[config.mk]
export PLATFORM = ihp-sg13g2
export DESIGN_NAME = fde_sequencer
export DESIGN_NICKNAME = d
export VERILOG_FILES = /design/src/rtl/fde_pkg.sv /design/src/rtl/fde_pc_counter.sv /design/src/rtl/fde_sequencer.sv
export SDC_FILE = /design/constraint.sdc
export NUM_CORES = 1
export LEC_CHECK = 0
export BUFFER_PORTS_ARGS = -buffer_cell sg13g2_buf_2
export CORE_MARGIN = 24
export CORE_UTILIZATION = 35
export CTS_CLUSTER_DIAMETER = 100
export DETAILED_ROUTE_END_ITERATION = 16
export PLACE_DENSITY_LB_ADDON = 0.05
export REMOVE_ABC_BUFFERS = 1
export SLEW_MARGIN = 5
export SYNTH_ARGS = -nofsm -noshare
export SYNTH_HDL_FRONTEND = slang
export SYNTH_SLANG_ARGS = --single-unit
[constraint.sdc]
create_clock -name clk -period 0.9 [get_ports clk]
set_input_delay 0.09 -clock clk [delete_from_list [all_inputs] [get_ports clk]]
set_output_delay 0.09 -clock clk [all_outputs]
set_load 0.02 [all_outputs]
[src/rtl/fde_pkg.sv]
// Shared types and constants for the miniCPU fetch/decode/execute sequencer.
// Holds the state encoding, the instruction field layout and the NOP decode rule.
package fde_pkg;

  localparam int INSTR_W  = 16;
  localparam int OP_MSB   = 15;
  localparam int OP_LSB   = 12;
  localparam int SRC1_MSB = 11;
  localparam int SRC1_LSB = 8;
  localparam int SRC2_MSB = 7;
  localparam int SRC2_LSB = 4;
  localparam int DST_MSB  = 3;
  localparam int DST_LSB  = 0;

  localparam logic [3:0] DEFAULT_HALT_OPCODE = 4'hF;

  typedef enum logic [2:0] {
    IDLE,
    FETCH,
    DECODE,
    EXECUTE,
    WRITEBACK,
    HALT,
    PAUSE
  } state_t;

  // Opcodes with the top bit set are NOPs, except the one reserved for HALT.
  function automatic logic is_nop_op(input logic [3:0] op, input logic [3:0] halt_op);
    return op[3] && (op != halt_op);
  endfunction

endpackage

[src/rtl/fde_pc_counter.sv]
// Program counter: W-bit up-counter with synchronous clear and increment enable.
// Clear has priority over increment; wraps silently at 2^W.
module fde_pc_counter #(
  parameter int W = 8
) (
  input  logic         clk,
  input  logic         reset,
  input  logic         clr,
  input  logic         inc,
  output logic [W-1:0] cnt
);

  always_ff @(posedge clk or posedge reset) begin
    if (reset) begin
      cnt <= '0;
    end else if (clr) begin
      cnt <= '0;
    end else if (inc) begin
      cnt <= cnt + W'(1);
    end
  end

endmodule

[src/rtl/fde_sequencer.sv]
// miniCPU fetch/decode/execute sequencer: req/ack instruction fetch, field split, write strobe.
// Optional single-step mode (pause after each instruction) is enabled by FDE_SINGLE_STEP_EN.
module fde_sequencer
  import fde_pkg::*;
#(
  parameter int         PC_W        = 8,
  parameter logic [3:0] HALT_OPCODE = DEFAULT_HALT_OPCODE
) (
  input  logic               clk,
  input  logic               reset,
  input  logic               start,
`ifdef FDE_SINGLE_STEP_EN
  input  logic               step,
`endif
  output logic               imem_req,
  output logic [PC_W-1:0]    imem_addr,
  input  logic               imem_ack,
  input  logic [INSTR_W-1:0] imem_data,
  output logic [3:0]         opcode,
  output logic [3:0]         srcadd_1,
  output logic [3:0]         srcadd_2,
  output logic [3:0]         dstadd,
  output logic               write_en,
  output logic               busy,
  output logic               halted,
  output logic [7:0]         retire_cnt
);

`ifdef FDE_SINGLE_STEP_EN
  localparam state_t RESUME = PAUSE;
`else
  localparam state_t RESUME = FETCH;
`endif

  state_t             state, state_nxt;
  logic [INSTR_W-1:0] ir;
  logic [7:0]         retire_q;
  logic               pc_clr, pc_inc, ir_load, retire_inc;
  logic [3:0]         ir_op;

  assign ir_op = ir[OP_MSB:OP_LSB];

  fde_pc_counter #(.W(PC_W)) u_pc (
    .clk   (clk),
    .reset (reset),
    .clr   (pc_clr),
    .inc   (pc_inc),
    .cnt   (imem_addr)
  );

  always_ff @(posedge clk or posedge reset) begin
    if (reset) begin
      state    <= IDLE;
      ir       <= '0;
      retire_q <= '0;
    end else begin
      state <= state_nxt;
      if (ir_load) ir <= imem_data;
      if (pc_clr) retire_q <= '0;
      else if (retire_inc) retire_q <= retire_q + 8'd1;
    end
  end

  always_comb begin
    state_nxt  = state;
    pc_clr     = 1'b0;
    pc_inc     = 1'b0;
    ir_load    = 1'b0;
    retire_inc = 1'b0;
    case (state)
      IDLE, HALT: begin
        if (start) begin
          state_nxt = FETCH;
          pc_clr    = 1'b1;
        end
      end
      FETCH: begin
        // Address stays on pc until the ack; pc advances in the same edge that loads IR.
        if (imem_ack) begin
          state_nxt = DECODE;
          ir_load   = 1'b1;
          pc_inc    = 1'b1;
        end
      end
      DECODE: begin
        if (ir_op == HALT_OPCODE) state_nxt = HALT;
        else if (is_nop_op(ir_op, HALT_OPCODE)) state_nxt = RESUME;
        else state_nxt = EXECUTE;
      end
      EXECUTE: state_nxt = WRITEBACK;
      WRITEBACK: begin
        retire_inc = 1'b1;
        state_nxt  = RESUME;
      end
`ifdef FDE_SINGLE_STEP_EN
      PAUSE: begin
        if (step) state_nxt = FETCH;
      end
`endif
      default: state_nxt = IDLE;
    endcase
  end

  assign imem_req   = (state == FETCH);
  assign write_en   = (state == WRITEBACK);
  assign halted     = (state == HALT);
  assign busy       = (state == FETCH) || (state == DECODE) || (state == EXECUTE) ||
                      (state == WRITEBACK) || (state == PAUSE);
  assign opcode     = ir[OP_MSB:OP_LSB];
  assign srcadd_1   = ir[SRC1_MSB:SRC1_LSB];
  assign srcadd_2   = ir[SRC2_MSB:SRC2_LSB];
  assign dstadd     = ir[DST_MSB:DST_LSB];
  assign retire_cnt = retire_q;

endmodule
Yosys cells after proc, flatten, opt, wreduce, memory -nomap -nowiden --
Index checks and enable logic that the tools add are counted.
Operators by class: add/sub/neg operators 2, equal/unequal tests 10, muxes and demuxes 14, reduce and logical (&&, ||, !) cells 10
Operator list (number):
- $mux W8 | 4
- $add A8 B1 Y8 const B | 2
- $pmux W3 S5 | 1
- $eq A3 B3 Y1 const B | 3
- $mux W3 | 3
- $eq A3 B2 Y1 const B | 2
- $mux W1 | 5
- $eq A4 B4 Y1 const B | 1
- $logic_or A1 B1 Y1 | 4
- $ne A4 B4 Y1 const B | 1
- $reduce_bool A2 Y1 | 2
- $eq A3 B1 Y1 const B | 1
- $logic_not A3 Y1 | 1
- $mux W2 | 1
- $ne A2 B1 Y1 const B | 1
- $ne A2 B2 Y1 const B | 1
- $reduce_and A2 Y1 | 1
- $reduce_or A2 Y1 | 1
- $logic_and A1 B1 Y1 | 1
Word-level totals: flip-flop bits (word level) 35, bits of input ports 20, output and inout port bits 36, word-level logic and storage cells 40

Longest topological paths before layout --
Gate-level depths: netlist of the first run.
depth in word-level cells 5, mapped depth 5, gate-level depth less buffers 4

By module --
A second synthesis of the first run with hierarchy kept.
Second synthesis, totals: cell total of the unflattened synthesis 149, area total of the unflattened synthesis 3028.2 µm²
By module, submodules not included:
- fde_sequencer | times used 1, cells each 112, area an instance 2346.0 µm², sequential area each 1322.7 µm²
- fde_pc_counter | times used 1, cells each 37, area an instance 682.2 µm², sequential area each 391.9 µm²

Least setup slack after synthesis of the first run --
No wires, ideal clock.
kind register -> register, from register u_pc.cnt[2], to register u_pc.cnt[6], library setup time 0.120 ns, data arrival time 0.790 ns, data required time 0.780 ns, path slack -0.011 ns, cell stages (with the launch flop) 5, buffers on the path 0, clock period less this slack 0.911 ns, path through dfrbpq_1 > nand4_1 > nor4_1 > xnor2_1 > nor2_1
Between the ends: word-level cells in the longest chain between the ends 3
Ends and longest elaborated chain:
- start, declared | line fde_pc_counter.sv:10 | output logic [W-1:0] cnt
- start signal, assigned | line fde_pc_counter.sv:19 | cnt <= cnt + W'(1);
- $add A8 B1 Y8 | line fde_pc_counter.sv:19
- $mux W8 | line fde_pc_counter.sv:18 | end else if (inc) begin
- $mux W8 | line fde_pc_counter.sv:16 | end else if (clr) begin
No other way between the ends. The select of a mux whose other input is x is not followed. A chain may end at the register's enable or synchronous reset.

Final worst setup path of the first run --
from register state[0], to register u_pc.cnt[5]
Between the ends: word-level cells in the longest chain between the ends 4, elaborated cells between the ends (all ways) 8, those cells by class eq/ne: 2; mux: 3; reduce/logical: 3
Ends and longest elaborated chain:
- start, declared | line fde_sequencer.sv:35 | state_t state, state_nxt;
- start signal, assigned | line fde_sequencer.sv:57 | state <= state_nxt;
- $eq A3 B3 Y1 or $logic_not A3 Y1 (tied branches) | line fde_sequencer.sv:70 | case (state)
- $reduce_or A2 Y1 | line fde_sequencer.sv:70
- $mux W1 | line fde_sequencer.sv:70
- $mux W8 or $reduce_bool A2 Y1 (tied branches)
Several ways; a longest one is shown, not always the timed one.

==> results of run 1 <==
## per-layer routing
metal   up-vias  GRT usage, %  share of wire [%]  wire length [um]
Metal1      721             -                  -                 -
Metal2      584          11.2                 55              3550
Metal3        8          7.40                 45              2900
Metal4        0             0               0.72                47
Metal5        -             0                  0                 0
## cell families (layout without fill, tap and decap cells)
group	Yosys count	count (layout)	synth area share (%)
AOI/OAI and AO/OA	7	7	2.37
and+or+nand+nor	61	61	19.2
buffers and inverters	9	113	3.94
xor gates and xnor gates	14	14	6.80
muxes	17	17	10.3
DFF	35	35	57.3
## worst max path at each step
stage	end	slack (ps)	cells past startpoint
3_3_place_gp	retire_cnt[7]$_DFFE_PP0P_	4	4
5_1_grt	write_en	-90	4
6_report	u_pc.cnt[5]$_DFFE_PP0P_	-20	6
2_1_floorplan	u_pc.cnt[0]$_DFFE_PP0P_	-320	4
3_5_place_dp	retire_cnt[7]$_DFFE_PP0P_	-50	4
4_1_cts	busy	-20	5
## cell usage in the layout, fill, tap and decap left out
master and count:
buf_2 65, dfrbpq_1 31, buf_1 20, nor2_1 18, mux2_1 17, buf_4 12, inv_1 8, buf_8 8
xnor2_1 7, xor2_1 7, nand4_1 5, nor4_2 5, nand3_1 5, nor2_2 4, and2_1 4, dfrbpq_2 4
nand2_1 3, or2_1 2, nand2_2 2, nand2b_1 2, a21oi_2 2, nand2b_2 2, nor3_2 2, nor2b_2 2
nor3_1 2, o21ai_1 2, a21oi_1 2, and4_1 1, nor2b_1 1, a22oi_1 1, nand3b_1 1
## power breakdown
part	switching, mW	total (mW)	internal (mW)
sequential	0.237	3.09	2.85
clock	0.381	0.764	0.383
combinational	1.14	2.41	1.27
## flip-flops by register name (all words and copies together), names as in the netlist
signal      cells
retire_cnt      8
ir             16
state           3
u_pc.cnt        8
## layout make-up
class	instances	area (sq um)
Multi-Input combinational cell	99	1230
Inverter	3	16.3
Clock inverter	5	27.2
Sequential cell	35	1720
Timing Repair Buffer	96	967
Fill cell	474	3920
Clock buffer	9	131
## cell usage after synthesis (all sizes together) (2+ instances only)
| cell type | count | share of area [%] |
|---|---|---|
| mux2 | 17 | 10 |
| nand2 | 5 | 1.2 |
| o21ai | 2 | 0.61 |
| dfrbpq | 35 | 57 |
| a21oi | 4 | 1.4 |
| buf | 6 | 3.4 |
| xnor2 | 7 | 3.4 |
| nand4 | 5 | 1.8 |
| and2 | 4 | 1.2 |
| nor3 | 4 | 1.2 |
| or2 | 2 | 0.61 |
| nand2b | 4 | 1.6 |
| xor2 | 7 | 3.4 |
| nor4 | 5 | 2.5 |
| nor2 | 22 | 5.5 |
| inv | 3 | 0.55 |
| nand3 | 5 | 1.5 |
| nor2b | 3 | 1.2 |
## worst max-delay path, cell delays in order (launching register included)
cell,delay (ps)
dfrbpq_2,210
buf_8,80
nand2b_2,90
buf_4,110
nor4_2,160
xnor2_1,120
nor2_1,40
## timing repair
item                       in CTS  in global routing
resized for setup              15                 22
hold buffers                    0                  0
setup buffers                   9                 10
pin swaps                       7                 10
setup endpoints to repair      28                 30
==> results.toml, run 1 <==
[sta]
max-slew-margin-rel_pct = 90.5
finalCritPeriodShare_pct = 102
fin_skew_ps = 8.30
worst_pin_slew_ps = 239
setup_viol = 3
hold_violations = 0
drv_fanout = 0
drv_slew = 0
whs_ps = 58.9
fmax_ghz = 1.09
rsz0062_at_grt = "yes"
final.setup.tns_ps = -54.1
fin_ws_ps = -21.4
period_minus_slack_ps = 921

[grt]
antenna_found_initial = 0
grt_use_total_pct = 4.54
grt_pass1_vias = 1410
grt_overflow = 0
grt_pass1_wl_um = 9480
grt_start_max_net_pins = 9

[critical_path]
worstPathRequired_ps = 1010
crit_path_end_kind = "flop"
critPathLaunchType = "flop"
startpoint = "state[0]$_DFFE_PP0P_"
reg2reg_to = "u_pc.cnt[5]$_DFFE_PP0P_"
ff2ff_path_depth = 6
critPathMaxFanout = 6
critPathArrivalTime_ps = 1030
crit_type = "flop to flop"
r2r_start = "state[0]$_DFFE_PP0P_"
rrSetupSlack_ps = -20

[floorplan]
die_area_sq_um = 19700
row_count = 23
tapcell.inserted = 0
io-pin-count = 56
initial_core_util_pct = 37.3
die_h_um = 140
die_w_um = 140
core_sq_um = 8010

[cts]
cts_buffers = 9
clkTransAtPathRegs_ps = 40
clock_latency_ps = 220
htree_levels = 3
clock_path_buffers = 2
clkSinkCount = 35
cts-root-buf = "buf_4"
cts_tree = "done"

[power_and_ir_drop]
ir_drop_mv = 9.76
powerDensity_nw_per_um2 = 1530
p_leak_nw = 270
p_total_mw = 6.27

[placed_design]
io_buffer_count = 55
gp_congestion = 0.551
place_inst = 214
hpwl_um = 4870
dp_slack_ps = -51.6
placed_area_sq_um = 3570

[synth]
syn-cell-area_sq_um = 2990
yosysWarnings = 1
synth_seq_cells = 35
netlist_instances = 143
ys.flop_type = "dfrbpq_1"
synth_cell_types = 29
ys_seq_area_share_pct = 57.3
syn_area_per_cell_sq_um = 20.9

[job]
drv_cap = 0

[finish]
fin_nets = 264
n_antenna_cell = 0
final_core_util_pct = 51.1
area_delta_synth_final_pct = 36.8
finalNonFillerCells = 247
drive_gt1_share_pct = 43.7
fin_area_sq_um = 4090

[routing]
wl_um = 6500
vias = 1313
final_antenna_net_count = 0
drtPass1Iterations = 4
first_iter_violations = 86
via_per_inst = 5.32
post_drt_wl_per_cell_um = 26.3
drcViolationCount = 0

[outcome]
status = "finished, violations left"
violations = "negative setup slack"

[min_path]
min_path_cells = 2
worstHoldStart = "imem_data[5]"
min-delay-path-class = "primary input to flop"
hold-path-endpoint = "ir[5]$_DFFE_PP0P_"
Power figures use the tool's default switching activity.
==> run 2, diff against run 1 <==
--- a/config.mk
+++ b/config.mk
@@ -15,4 +15,5 @@
 export SLEW_MARGIN = 5
 export SYNTH_ARGS = -nofsm -noshare
 export SYNTH_HDL_FRONTEND = slang
+export SYNTH_HIERARCHICAL = 1
 export SYNTH_SLANG_ARGS = --single-unit
==> results.toml, run 2 <==
[placed_design]
hpwl_um = 5110
gp_congestion = 0.538
placed_area_sq_um = 3770
place_inst = 237
dp_slack_ps = -140
io_buffer_count = 55

[sta]
hold_violations = 0
fin_ws_ps = -114
drv_fanout = 0
drv_slew = 0
fmax_ghz = 0.986
whs_ps = 57.8
fin_skew_ps = 5.72
worst_pin_slew_ps = 230
period_minus_slack_ps = 1010
setup_viol = 33
rsz0062_at_grt = "yes"
max-slew-margin-rel_pct = 90.8
finalCritPeriodShare_pct = 113

[synth]
synth_cell_types = 29
netlist.area_leader.share_pct = 56.6
yosysWarnings = 4
syn_area_per_cell_sq_um = 20.3
yosysMostFrequentCell = "dfrbpq_1"
synth_seq_cells = 35
syn-cell-area_sq_um = 3030
synth_top_cell_by_area = "dfrbpq_1"
synth_common_cells = "35 x dfrbpq_1, 13 x a21oi_1, 12 x nor2_1, 11 x mux2_1, 11 x o21ai_1"
netlist_instances = 149
ys.flop_type = "dfrbpq_1"
synthTopCellsByArea = "dfrbpq_1 57%, mux2_1 6.6%, mux2_2 4.6%"
ys_seq_area_share_pct = 56.6

[floorplan]
tapcell.inserted = 0
die_h_um = 141
initial_core_util_pct = 37.6
die_area_sq_um = 19900
die_w_um = 141
io-pin-count = 56
row_count = 23
core_sq_um = 8050

[power_and_ir_drop]
p_leak_nw = 262
powerDensity_nw_per_um2 = 1480
p_total_mw = 6.47
ir_drop_mv = 13.4

[finish]
fin_area_sq_um = 4360
seq_area_sq_um = 1720
multi_input_area_sq_um = 1220
n_antenna_cell = 0
layout.cells.most_common = "buf_2"
drive_gt1_share_pct = 41.6
fillerInstances = 466
largest_register = "ir"
area_delta_synth_final_pct = 44.0
largest_register_ffs = 16
fin_nets = 286
finalNonFillerCells = 269
final_cell_mix = "65 x buf_2, 34 x buf_1, 33 x dfrbpq_1, 12 x inv_1"

[grt]
antenna_found_initial = 0
grt_use_total_pct = 4.65
grt_start_max_net_pins = 9
grt_pass1_wl_um = 9830
grt_pass1_vias = 1481
grt_overflow = 0

[critical_path]
slowest_stage = "dfrbpq_2"
critPathArrivalTime_ps = 1110
critPathMaxFanout = 8
crit_path_end_kind = "flop"
r2r_start = "state[1]$_DFFE_PP0P_"
crit_type = "flop to flop"
worstPathRequired_ps = 1000
path_cells = "buf_1, nor3_2, nand4_1, buf_2, buf_8, or3_1, a21oi_1"
critPathLaunchType = "flop"
max_stage_delay_ps = 190
startpoint = "state[1]$_DFFE_PP0P_"

[min_path]
min-delay-path-class = "primary input to flop"
worstHoldStart = "imem_data[0]"

[cts]
cts-root-buf = "buf_4"
htree_levels = 3
cts_tree = "done"
clkSinkCount = 35
clkTransAtPathRegs_ps = 40
ctsHoldBuffers = 0
clock_path_buffers = 2
cts_buffers = 9
clock_latency_ps = 220

[routing]
drcViolationCount = 0
wl_metal2_um = 3550
wl_metal4_um = 65
wl_um = 6410
drtPass1Iterations = 4
first_iter_violations = 92
final_antenna_net_count = 0
via_per_inst = 5.17
post_drt_wl_per_cell_um = 23.8
vias = 1390
metal3RoutedLength_um = 2800

[outcome]
violations = "negative setup slack"
status = "finished, violations left"

[job]
drv_cap = 0
## run 2: changes by cell type after synthesis, moves of 5 or more
cell / before / now
nor2_1: 21 / 12
mux2_2: 0 / 7
a21oi_1: 3 / 13
mux2_1: 17 / 11
o21ai_1: 2 / 11
or3_1: 0 / 10
nor2b_1: 1 / 6
## run 2: repair_timing
item	CTS	global route
resized for setup	40	7
pin swaps	20	6
setup endpoints to repair	31	35
setup buffers	17	4
## run 2: path summary, 6_finish.rpt
check,endpoint,slack (ps),cells after the start
worst max-delay path,u_pc/cnt[5]$_DFFE_PP0P_,-110,7
worst min-delay path,ir[0]$_DFFE_PP0P_,60,2
worst max register to register,u_pc/cnt[5]$_DFFE_PP0P_,-110,7
worst min register to register,ir[0]$_DFFE_PP0P_,320,1
max in group asynchronous,ir[5]$_DFFE_PP0P_,460,4
min in group asynchronous,state[0]$_DFFE_PP0P_,230,2
## run 2: power breakdown
part / switching [mW] / internal, mW
registers: 0.184 / 2.84
clock network: 0.367 / 0.382
logic: 1.18 / 1.50
## run 2: layout make-up
class | instances | area share, %
inverters | 7 | 0.874
repair buffers | 113 | 28.2
flip-flops and latches | 35 | 39.4
clock inverters | 5 | 0.624
clock buffers | 9 | 3.00
multi-input cells | 100 | 27.9
## run 2: cells by family (layout without fill, tap and decap cells)
family                 after synthesis  in the layout  synth area share, %
AND/OR/NAND/NOR                     52             52                 17.0
AO/OA/AOI/OAI                       24             24                 7.19
XOR/XNOR                             6              6                 2.88
buffers and inverters               14            134                 5.09
flip-flops                          35             35                 56.6
multiplexers                        18             18                 11.2
## run 2: per-layer routing
| layer | track usage [%] | up-vias | share of wire [%] |
|---|---|---|---|
| Metal5 | 0 | - | 0 |
| Metal4 | 0 | 0 | 1.0 |
| Metal3 | 7.34 | 12 | 44 |
| Metal1 | - | 778 | - |
| Metal2 | 11.8 | 600 | 55 |
## run 2: stage by stage
step / setup TNS [ps] / utilization (%)
2_1_floorplan: -10980 / -
3_3_place_gp: -1960 / 46.8
3_5_place_dp: -2500 / 46.8
4_1_cts: -1080 / 53.5
5_1_grt: -3540 / 54.2
6_report: -1450 / 54.2
## run 2: worst max-delay path, delay by kind of cell, from the launching register on
kind                   cells  cell delay [ps]
and+or+nand+nor            3              370
AOI/OAI and AO/OA          1               70
buffers and inverters      3              270
DFF                        1              190
